$ cat config.mk
export PLATFORM = ihp-sg13g2
export DESIGN_NAME = dhs_axil_apb_router
export DESIGN_NICKNAME = d
export VERILOG_FILES = /design/src/rtl/dhs_axil_apb_router.sv
export SDC_FILE = /design/constraint.sdc
export NUM_CORES = 1
export LEC_CHECK = 0
export BUFFER_PORTS_ARGS = -buffer_cell sg13g2_buf_2
export CAP_MARGIN = 20
export CORE_MARGIN = 20
export CORE_UTILIZATION = 40
export CTS_CLUSTER_SIZE = 8
export DETAILED_ROUTE_END_ITERATION = 16
export PLACE_DENSITY_LB_ADDON = 0.3
export SLEW_MARGIN = 20
export SYNTH_ARGS = -nofsm -noshare
export SYNTH_HDL_FRONTEND = slang
export SYNTH_SLANG_ARGS = --single-unit
$ cat constraint.sdc
create_clock -name clk_i -period 1.25 [get_ports clk_i]
set_clock_uncertainty 0.1 [all_clocks]
set_input_delay 0.25 -clock clk_i [delete_from_list [all_inputs] [get_ports clk_i]]
set_output_delay 0.25 -clock clk_i [all_outputs]
set_load 0.01 [all_outputs]
$ cat src/rtl/dhs_axil_apb_router.sv
// dhs_axil_apb_router: AXI-Lite slave to multi-target APB master bridge with rule-table decode,
// decode-error responses, per-access timeout and round-robin read/write arbitration.
module dhs_axil_apb_router #(
  parameter int NUM_SLV = 6,
  parameter int NUM_RULES = 8,
  parameter int ADDRW = 32,
  parameter int DATAW = 32,
  parameter logic [NUM_RULES*4-1:0] RULE_IDX = 32'hFF54_3210,
  parameter logic [NUM_RULES*ADDRW-1:0] RULE_START = {
    32'h2000_7000, 32'h2000_6000, 32'h2000_5000, 32'h2000_4000,
    32'h2000_3000, 32'h2000_2000, 32'h2000_1000, 32'h2000_0000},
  parameter logic [NUM_RULES*ADDRW-1:0] RULE_END = {
    32'h2000_7FFF, 32'h2000_6FFF, 32'h2000_5FFF, 32'h2000_4FFF,
    32'h2000_3FFF, 32'h2000_2FFF, 32'h2000_1FFF, 32'h2000_0FFF},
  parameter int TIMEOUT = 256,
  localparam int STRBW = DATAW / 8
) (
  input  logic                     clk_i,
  input  logic                     rst_ni,
  input  logic [ADDRW-1:0]         s_aw_addr_i,
  input  logic [2:0]               s_aw_prot_i,
  input  logic                     s_aw_valid_i,
  output logic                     s_aw_ready_o,
  input  logic [DATAW-1:0]         s_w_data_i,
  input  logic [STRBW-1:0]         s_w_strb_i,
  input  logic                     s_w_valid_i,
  output logic                     s_w_ready_o,
  output logic [1:0]               s_b_resp_o,
  output logic                     s_b_valid_o,
  input  logic                     s_b_ready_i,
  input  logic [ADDRW-1:0]         s_ar_addr_i,
  input  logic [2:0]               s_ar_prot_i,
  input  logic                     s_ar_valid_i,
  output logic                     s_ar_ready_o,
  output logic [DATAW-1:0]         s_r_data_o,
  output logic [1:0]               s_r_resp_o,
  output logic                     s_r_valid_o,
  input  logic                     s_r_ready_i,
  output logic [ADDRW-1:0]         m_paddr_o,
  output logic [2:0]               m_pprot_o,
  output logic                     m_pwrite_o,
  output logic [DATAW-1:0]         m_pwdata_o,
  output logic [STRBW-1:0]         m_pstrb_o,
  output logic [NUM_SLV-1:0]       m_psel_o,
  output logic                     m_penable_o,
  input  logic [NUM_SLV*DATAW-1:0] m_prdata_i,
  input  logic [NUM_SLV-1:0]       m_pready_i,
  input  logic [NUM_SLV-1:0]       m_pslverr_i
);
  typedef enum logic [1:0] {IDLE, SETUP, ACCESS, RESP} state_t;
  localparam int TW = $clog2(TIMEOUT + 2);
  state_t state_q, state_d;
  logic is_wr_q, last_wr_q;
  logic [ADDRW-1:0] addr_q;
  logic [DATAW-1:0] wdata_q, rdata_q, sel_rdata;
  logic [STRBW-1:0] strb_q;
  logic [2:0] prot_q;
  logic [NUM_SLV-1:0] sel_q, hit_oh;
  logic [1:0] resp_q;
  logic [TW-1:0] tcnt_q;
  logic idle, arb_w, grant_w, grant_r, match, hit, sel_rdy, sel_err, tout;
  logic [3:0] hit_idx;
  logic [ADDRW-1:0] dec_addr;
  // write wins a tie only if the previous grant was a read; last_wr_q resets low so writes go first
  assign idle = rst_ni && state_q == IDLE;
  assign arb_w = s_aw_valid_i && s_w_valid_i && (!s_ar_valid_i || !last_wr_q);
  assign grant_w = idle && arb_w;
  assign grant_r = idle && s_ar_valid_i && !arb_w;
  assign dec_addr = arb_w ? s_aw_addr_i : s_ar_addr_i;
  // scan high to low so the lowest-numbered matching rule is the one left standing
  always_comb begin
    match = 1'b0;
    hit_idx = '0;
    for (int r = NUM_RULES - 1; r >= 0; r--)
      if (dec_addr >= RULE_START[r*ADDRW +: ADDRW] && dec_addr <= RULE_END[r*ADDRW +: ADDRW]) begin
        match = 1'b1;
        hit_idx = RULE_IDX[r*4 +: 4];
      end
    hit = match && ({1'b0, hit_idx} < 5'(NUM_SLV));
    hit_oh = hit ? NUM_SLV'(1) << hit_idx : '0;
  end
  always_comb begin
    sel_rdata = '0;
    for (int s = 0; s < NUM_SLV; s++)
      if (sel_q[s]) sel_rdata = sel_rdata | m_prdata_i[s*DATAW +: DATAW];
  end
  assign sel_rdy = |(sel_q & m_pready_i);
  assign sel_err = |(sel_q & m_pslverr_i);
  assign tout = (TIMEOUT != 0) && tcnt_q == TW'(TIMEOUT - 1);
  always_comb begin
    state_d = state_q;
    state_d = state_q == IDLE ? ((grant_w || grant_r) ? (hit ? SETUP : RESP) : IDLE) :
              state_q == SETUP ? ACCESS :
              state_q == ACCESS ? ((sel_rdy || tout) ? RESP : ACCESS) :
              ((is_wr_q ? s_b_ready_i : s_r_ready_i) ? IDLE : RESP);
  end
  always_ff @(posedge clk_i or negedge rst_ni) begin
    if (!rst_ni) begin
      state_q <= IDLE;
      is_wr_q <= 1'b0;
      last_wr_q <= 1'b0;
      addr_q <= '0;
      wdata_q <= '0;
      strb_q <= '0;
      prot_q <= '0;
      sel_q <= '0;
      resp_q <= '0;
      rdata_q <= '0;
      tcnt_q <= '0;
    end else begin
      state_q <= state_d;
      if (grant_w || grant_r) begin
        is_wr_q <= grant_w;
        last_wr_q <= grant_w;
        addr_q <= dec_addr;
        prot_q <= grant_w ? s_aw_prot_i : s_ar_prot_i;
        wdata_q <= grant_w ? s_w_data_i : '0;
        strb_q <= grant_w ? s_w_strb_i : '0;
        sel_q <= hit_oh;
        resp_q <= hit ? 2'b00 : 2'b11;
        rdata_q <= '0;
        tcnt_q <= '0;
      end else if (state_q == ACCESS) begin
        if (sel_rdy) begin
          resp_q <= sel_err ? 2'b10 : 2'b00;
          rdata_q <= is_wr_q ? '0 : sel_rdata;
        end else if (tout) begin
          resp_q <= 2'b10;
          rdata_q <= '0;
        end else
          tcnt_q <= tcnt_q + 1'b1;
      end
    end
  end
  assign s_aw_ready_o = grant_w;
  assign s_w_ready_o = grant_w;
  assign s_ar_ready_o = grant_r;
  assign s_b_valid_o = state_q == RESP && is_wr_q;
  assign s_r_valid_o = state_q == RESP && !is_wr_q;
  assign s_b_resp_o = resp_q;
  assign s_r_resp_o = resp_q;
  assign s_r_data_o = rdata_q;
  assign m_paddr_o = addr_q;
  assign m_pprot_o = prot_q;
  assign m_pwrite_o = is_wr_q;
  assign m_pwdata_o = wdata_q;
  assign m_pstrb_o = strb_q;
  assign m_psel_o = (state_q == SETUP || state_q == ACCESS) ? sel_q : '0;
  assign m_penable_o = state_q == ACCESS;
endmodule

After elaboration in Yosys (flattened, before gate mapping)
Index checks and enable logic that the tools add are counted.

Word-level logic and storage cells: 124. Input bits: 317. Output and inout bits: 120. Register bits: 123.

Reductions and logical operators: 31. Eq/ne operators: 6. $add $sub $neg: 1. Shift-type cells: 1. Magnitude comparators: 17. Bitwise operators: 7. Multiplexer cells: 51.

Operators with widths (count): $mux W32 (13); $ge A32 B30 Y1 const B (8); $le A32 B30 Y1 const B (8); $or A32 B32 Y32 (5); $mux W4 (9); $mux W9 (4); $mux W2 (12); $logic_and A1 B1 Y1 (17); $and A6 B6 Y6 (2); $mux W6 (2); $reduce_or A6 Y1 (2); $mux W1 (10); $add A9 B1 Y9 const B (1); $eq A9 B8 Y1 const B (1); $shl A1 B4 Y6 const A (1); $eq A2 B2 Y1 const B (2); $logic_or A1 B1 Y1 (4); $lt A4 B3 Y1 const B (1); $ne A2 B1 Y1 const B (2); $logic_not A1 Y1 (3); $mux W3 (1); $reduce_and A3 Y1 (1); $reduce_bool A3 Y1 (1); $eq A2 B1 Y1 const B (1); 3 further kinds (3).

Longest topological paths before layout
Gate-level depths: netlist (run 1).

Depth in word-level cells: 19. Mapped depth: 9. Mapped depth without buffers: 6.

Worst setup path before layout (run 1)
Ideal clock, no wire load.

Path type: input to output. From: input s_w_valid_i. To: output s_w_ready_o. Buffers on the path: 3. Data arrival time: 964 ps. Data required time: 900 ps. Setup slack: -64 ps. Stages on the path: 6. Cells stage by stage: nand2_1 nand2b_1 buf_2 nor2_1 buf_1 buf_1.

Word-level cells in the longest chain between the ends: 3.

Ends and longest elaborated chain: start, declared (RTL line 26) `input logic s_w_valid_i,`; $logic_and A1 B1 Y1 (2 in a row) (RTL line 66) `assign arb_w = s_aw_valid_i && s_w_valid_i && (!s_ar_valid_i || !last_wr_q);`; $logic_and A1 B1 Y1 (RTL line 67) `assign grant_w = idle && arb_w;`; end, declared (RTL line 27) `output logic s_w_ready_o,`.

No other way between the ends.

Worst setup path after layout (run 1)
From: register state_q[0]. To: output s_ar_ready_o.

Word-level cells in the longest chain between the ends: 4.

Ends and longest elaborated chain: start, declared (RTL line 52) `state_t state_q, state_d;`; start signal, assigned (RTL line 111) `state_q <= state_d;`; $logic_not A2 Y1 (RTL line 65) `assign idle = rst_ni && state_q == IDLE;`; $logic_and A1 B1 Y1 (RTL line 65); $logic_and A1 B1 Y1 (2 in a row) (RTL line 68) `assign grant_r = idle && s_ar_valid_i && !arb_w;`; end, declared (RTL line 34) `output logic s_ar_ready_o,`.

No other way between the ends.

==> impl_results.md, run 1 <==
* Max-fanout violation count at 1
* Die X at ~210 um
* Via count at slightly below 8,000
* Unrepaired setup endpoints after global routing: true
* Worst R2R Start: state_q[0]
* Global routing usage on Metal2 at 30.02%
* GRT Max-Usage Layer: Metal2
* Internal Power at 0.01282 W
* Final Max Tran Viols at 0
* Drt total wl at 44.34 mm
* CTS max path bufs at 3
* Register Area at 6042 um^2
* Final Instance Area at 19,490 um^2
* Pwr dens at 841.4 nW/um^2
* Top Ports at 437
* Slack of the critical path at -219.8 ps
* Final setup viols at 50
* Clock power frac at between 30% and 40%
* Filler Cell Count at 1,310
* Top_reg_cell synth: dfrbpq_1
* Largest net degree at the start of global routing at 17
* Post-synthesis net count at 965
* Inserted Clock Buffers at 49
* Worst path slowest cell: dfrbpq_2
* Slew @ Worst Pin at ~240 ps
* Metal4 Track Usage GR at 0.8776%
* Final Non-Filler Cells at 1,324
* Critical Path Fanout Max at 3
* Post-layout min period at 1470 ps
* Status: finished, violations left
* Startpoint Class: flip-flop
* Row count at 44
* Routed Antenna Nets at 0
* Post-Place Cells at 1,206
* Clock Tree Root: buf_8
* Core footprint at 28,260 um^2
* Area of the multi-input gates at ~4700 um^2
* Max-cap violations at 0
* Worst Hold Launch: s_aw_addr_i[3]
* VDD IR max at 19,610 uV
* Worst skew pair latency at 370 ps
* Slew HR at 90.32%
* Initial antenna violation count at 0
* Max incr delay on CP at 180 ps
* H-tree level count at 5
* Final nets at ~1,600
* Critical Path RT at 900 ps
* Input/output buffers at about 440
* HP Class: in -> reg
* CP endpoint kind: output pin
* Sequential area share after synthesis at 51.97%
* Crit path cell chain: nor2_2 > buf_2 > buf_1 > nand3_1 > buf_8 > nor2_2 > buf_2
* Sequential Power Share at 45.4%
* Clk pin slew, worst setup/hold paths at 20 ps
* P_leak at approximately 740 nW
* Drc violations at 0
* Synth-to-Final Area Change at 68.03%
* Share of cells above drive strength 1 at a little under half
* # Taps at 0
* Tcrit/Tclk final at 117.6%
* Final hold vios at 0
* Violated checks: fanout limit, setup timing
* Die height at 210.3 um
* Global-route wire length before repair at approximately 63 mm
* Initial core utilization at 41.05%
* Max frequency at 0.6804 GHz
* Net Sw Power at 0.003579 W
* DP Area at approximately 17,000 um^2
* Sw Share at 21.82%
* Post-synth cell types at 29
* Post-synthesis cell area at 11,600 um^2
* Final HPWL DP at 35.12 mm
* Mapped Cells at around 650
* Synthesis-stage register bit count at 123
* Die area at 44,230 um^2
* Combinational Power Share at between 20 and 25%
* Metal3 Use GR at 21.50%
* Total gr overflow at 0
* GP Congestion at 0.6870
* Number of global-route vias before repair at about 7,900
* Post-DR wirelength/cell at between 30 and 40 um
* Synth Area per Inst at 17.90 um^2
* Crit Path Class: reg -> out
* Crit path DAT at 1120 ps
* TritonCTS clock tree: done
* Total clock sinks at 123
* # diodes at 0
* Router iterations before antenna repair at 4
* Critical path startpoint: state_q[0]
* Vias per cell at slightly below 6
* DRT iter0 DRCs at 513
* Tot GR Track Use at 12.93%
* Synthesis warning total at 1
area by class of cell:
| class | count | share of cell area [%] |
|---|---|---|
| Multi-Input combinational cell | 397 | 24.26 |
| Clock buffer | 49 | 7.716 |
| Timing Repair Buffer | 677 | 34.84 |
| Clock inverter | 5 | 0.1396 |
| Inverter | 73 | 2.048 |
| Sequential cell | 123 | 30.99 |
per-layer routing:
metal,part of all wire [%],vias up,wire length (um)
Metal1,-,3836,-
Metal2,46,3686,20430
Metal3,48,313,21370
Metal4,5.0,22,2224
Metal5,0.70,-,311
power by group through the flow:
| stage | Clock, W | Sequential [W] | Combinational [W] |
|---|---|---|---|
| floorplan | 0 | 0.00757 | 0.00117 |
| global placement | 0 | 0.00742 | 0.00314 |
| detailed placement | 0 | 0.00741 | 0.00323 |
| CTS | 0.00530 | 0.00742 | 0.00349 |
| global route | 0.00552 | 0.00753 | 0.00397 |
| finish | 0.00528 | 0.00745 | 0.00368 |
metrics by stage:
stage | TNS, ps | hold WS [ps] | total power [W] | util, % | worst slack [ps]
floorplan | -1352 | 159.1 | 0.008744 | - | -46.41
global placement | -11960 | 176.4 | 0.01056 | 59.41 | -208.5
detailed placement | -12890 | 175.0 | 0.01063 | 59.41 | -230.9
CTS | -2002 | 36.45 | 0.01622 | 68.36 | -155.5
global route | -7365 | 29.64 | 0.01702 | 68.98 | -284.7
finish | -2231 | 65.01 | 0.01640 | 68.98 | -219.8
logic make-up (layout without fill, tap and decap cells):
group	Yosys count	count (layout)	share of synthesized area (%)
compound gates	190	190	17.55
simple gates	128	128	10.27
xor+xnor	9	9	1.127
flops	123	123	51.97
buf+inv	128	804	8.137
mux	70	70	10.95
sequential cells by signal (all words and copies together) (netlist names):
signal	flops
last_wr_q	1
m_pprot_o	3
m_paddr_o	32
m_pwdata_o	32
s_r_data_o	32
state_q	2
sel_q	6
tcnt_q	9
m_pstrb_o	4
s_b_resp_o	2
Yosys cell counts, types with 9 or more instances:
cell type    n  share of area (%)
a22oi_1    171                 16
dfrbpq_1   123                 52
inv_1       73                3.4
mux2_1      70                 11
buf_1       40                2.5
nand3_1     40                3.1
nand2_1     23                1.4
nor2_1      14               0.88
o21ai_1     14                1.1
and2_1       9               0.70
nor4_1       9               0.85
worst max-delay path, delay by kind of cell (launching register included):
family	cells	cell delay (ps)
buffers and inverters	4	360
DFF	1	180
and+or+nand+nor	3	210
cell usage in the layout, fill, tap and decap left out, types with 3 or more instances in the layout:
master	instances
mux2_1	70
nor4_2	5
xnor2_1	3
nor3_2	3
buf_8	61
buf_16	19
nand2_1	15
and2_1	9
nor4_1	6
nor2_1	11
nand2_2	8
buf_1	124
dfrbpq_2	9
a22oi_1	171
nor2_2	3
buf_4	14
a21oi_1	3
buf_2	469
nand4_1	5
nand2b_1	4
xor2_1	6
dfrbpq_1	114
nor3_1	3
inv_1	77
or2_1	3
nand3_1	40
or3_1	3
nand3b_1	3
dlygate4sd3_1	39
o21ai_1	14
what timing repair did:
| item | CTS | global route |
|---|---|---|
| cloned | 0 | 0 |
| setup endpoints to repair | 40 | 124 |
| endpoints found under the hold margin | 39 | 0 |
| setup buffers | 24 | 9 |
| pin swaps | 33 | 23 |
| gates resized for setup | 38 | 32 |
| hold buffers | 39 | 0 |
path summary, 6_finish.rpt:
| kind | depth (start not counted) | slack, ps | end |
|---|---|---|---|
| worst min-delay path | 3 | 70 | m_paddr_o[3] |
| worst min register to register | 2 | 180 | tcnt_q[8] |
| min in group asynchronous | 2 | 150 | m_paddr_o[29] |
| worst max-delay path | 7 | -220 | s_ar_ready_o |
| max in group asynchronous | 4 | 380 | s_b_resp_o[0] |
| worst max register to register | 14 | -70 | state_q[1] |
(Power assumes the default switching activity.)
==> run 2, diff against run 1 <==
clock period = 1.7 ns   (was 1.25 ns; I/O delays follow)
==> run 2 against run 1 <==
Net effect: the run ends with fanout limit unresolved; combinational power is 41% lower; clock power is 27% lower; critical path depth is 2 lower; final cell count is 10% lower; via count is 11% lower; non-clock buffer count is 136 lower; critical endpoint is now m_psel_o[4]; largest power group unchanged.
==> impl_results.md, run 2 (synthesized netlist as in run 1, its figures left out) <==
* Pwr dens at 660.3 nW/um^2 (-22%)
* Clock Tree Root: buf_8
* Hold path endpoint: m_pwdata_o[31]
* Crit Path Class: reg -> out
* Inserted Clock Buffers at 49 (unchanged)
* # Taps at 0 (unchanged)
* Worst skew pair latency at 360 ps (about the same)
* Worst hold path depth at 3 (unchanged)
* P_leak at 823.1 nW (+11%)
* Worst path slowest cell: dfrbpq_1
* Via count at 6,989 (-11%)
* Final Max Tran Viols at 0 (unchanged)
* Crit path DAT at 1200 ps (+80 ps)
* Metal2 WL at 17.52 mm (-14%)
* Most frequent cells in the layout: buf_2 (461), a22oi_1 (171), dfrbpq_1 (121)
* Drc violations at 0 (unchanged)
* Final hold slack at 66.20 ps (+1.194 ps)
* # diodes at 0 (unchanged)
* Initial core utilization at 41.05% (unchanged)
* Combinational Power Share at 18.8% (-3.6 points)
* Critical Path Fanout Max at 8 (+5)
* Top Family by Delay on Critical Path: buffers and inverters
* Routed Antenna Nets at 0 (unchanged)
* Sequential Power Share at 47.6% (+2.2 points)
* Critical R2R Capture: s_r_data_o[20]
* Global-route wire length before repair at 56.82 mm (-10%)
* Finished Core Util at 61.59% (-7.4 points)
* Clk pin slew, worst setup/hold paths at 20 ps (about the same)
* CTS max path bufs at 3 (unchanged)
* Synth-to-Final Area Change at 50.03%
* Die height at 210.3 um (unchanged)
* Die area at 44,230 um^2 (unchanged)
* HP Class: in -> reg
* Max-fanout violation count at 1 (unchanged)
* Critical Path RT at 1260 ps (+360 ps)
* Vias per cell at 5.883 (-0.86%)
* H-tree level count at 5 (unchanged)
* Max incr delay on CP at 200 ps (+20 ps)
* Core footprint at 28,260 um^2 (unchanged)
* Max-cap violations at 0 (unchanged)
* Post-layout min period at 1636 ps
* R2R depth at 7 (-7)
* Final nets at 1,502 (-8.3%)
* CP endpoint kind: output pin
* Tot GR Track Use at 11.61% (-1.3 points)
* Crit path cell chain: buf_2 > buf_2 > buf_1 > and2_1 > buf_2
* Total gr overflow at 0 (unchanged)
* Top Ports at 437 (unchanged)
* Worst Hold Launch: s_w_data_i[31]
* Startpoint Class: flip-flop
* DRT iter0 DRCs at 379 (-26%)
* Final Instance Area at 17,410 um^2 (-11%)
* Die X at 210.3 um (unchanged)
* Slew HR at 88.45% (-1.9 points)
* Share of cells above drive strength 1 at 44.02% (-0.99 points)
* Number of global-route vias before repair at 7,389 (-6.9%)
* Clock power frac at 33.7% (+1.5 points)
* GP Congestion at 0.7078 (+3.0%)
* Routed wl Metal3 at 20.71 mm (-3.1%)
* Status: finished, violations left
* Final HPWL DP at 34.26 mm (-2.4%)
* Violated checks: fanout limit
* TritonCTS clock tree: done
* Slew @ Worst Pin at 289.7 ps (+46.97 ps)
* Most used cell, CP: buf_2
* Critical path startpoint: sel_q[4]
* Most common cell after layout, fill and taps aside: buf_2
* Total clock sinks at 123 (unchanged)
* Top routing layer used: Metal5
* Internal Power at 0.009079 W (-29%)
* Worst R2R Start: sel_q[1]
* DP Area at 15,820 um^2 (-5.8%)
* Sw Share at 20.99% (-0.83 points)
* Final hold vios at 0 (unchanged)
* Input/output buffers at 436 (unchanged)
* Final setup viols at 0 (-100%)
* Drt total wl at 39.77 mm (-10%)
* Largest net degree at the start of global routing at 17 (unchanged)
* Buffers and inverters on the worst path at 4 (unchanged)
* Post-DR wirelength/cell at 33.48 um (about the same)
* Row count at 44 (unchanged)
* Max frequency at 0.6113 GHz
* Initial antenna violation count at 0 (unchanged)
* Metal4 routed WL at 1.174 mm (-47%)
* VDD IR max at 11,930 uV (-39%)
* Tcrit/Tclk final at 96.23%
* Cts hold-fix bufs at 0 (-100%)
* Net Sw Power at 0.002412 W (-33%)
* Flop2flop setup slack at 150 ps (+220 ps)
* Router iterations before antenna repair at 4 (unchanged)
## run 2: changes by cell type in the layout (fill, tap and decap cells not counted), moves of 3 or more
cell and delta:
buf_4 -10, nor4_2 -3, buf_1 -49, dfrbpq_2 -7
dfrbpq_1 +7, nor4_1 +3, buf_16 -3, dlygate4sd3_1 -39
nand2_2 -8, buf_8 -27, nand2_1 +8, buf_2 -8
## run 2: how the worst max path moves through the flow
stage	end	slack (ps)	depth (start not counted)
2_1_floorplan	s_w_ready_o	210	6
3_3_place_gp	s_r_data_o[1]	60	8
3_5_place_dp	s_r_data_o[20]	-10	8
4_1_cts	m_psel_o[0]	10	4
5_1_grt	m_psel_o[4]	-10	5
6_report	m_psel_o[4]	60	5
## run 2: worst register-to-register path, stage by stage, from the launching register on
cell	delay, ps
dfrbpq_1	240
a22oi_1	110
nand3_1	250
o21ai_1	150
and2_1	210
buf_1	210
a22oi_1	120
inv_1	40
## run 2: cell type report
class | count | area, um^2
timing repair buffer | 541 | 4808
clock inverter | 5 | 27.22
inverter | 73 | 397.4
fill | 1464 | 10860
multi-input combinational | 397 | 4639
clock buffer | 49 | 1504
sequential | 123 | 6029
## run 2: routing by layer
layer   track usage [%]  vias up
Metal5           0.3517        -
Metal1                -     3561
Metal2            24.47     3214
Metal3            21.46      191
Metal4           0.3690       23
## run 2: what timing repair did
action	CTS	global route
hold endpoints to repair	0	0
endpoints found under the setup margin	5	9
gates resized for setup	3	13
gates cloned	0	0
setup buffers	1	1
## run 2: metrics by stage
stage	total power, W	TNS [ps]	cells	setup WS, ps
after CTS	0.01157	0	1187	9.882
after floorplan	0.006428	0	648	206.0
after global routing	0.01196	-10.50	1188	-10.50
after global placement	0.007632	0	1132	59.01
after detailed placement	0.007668	-49.09	1132	-14.27
final	0.01149	0	1188	64.08
## run 2: power groups by stage
stage | combinational, W | sequential, W | clock, W
2_1_floorplan | 0.000859 | 0.00557 | 0
3_3_place_gp | 0.00215 | 0.00548 | 0
3_5_place_dp | 0.00218 | 0.00548 | 0
4_1_cts | 0.00218 | 0.00548 | 0.00392
5_1_grt | 0.00235 | 0.00555 | 0.00406
6_report | 0.00216 | 0.00547 | 0.00387
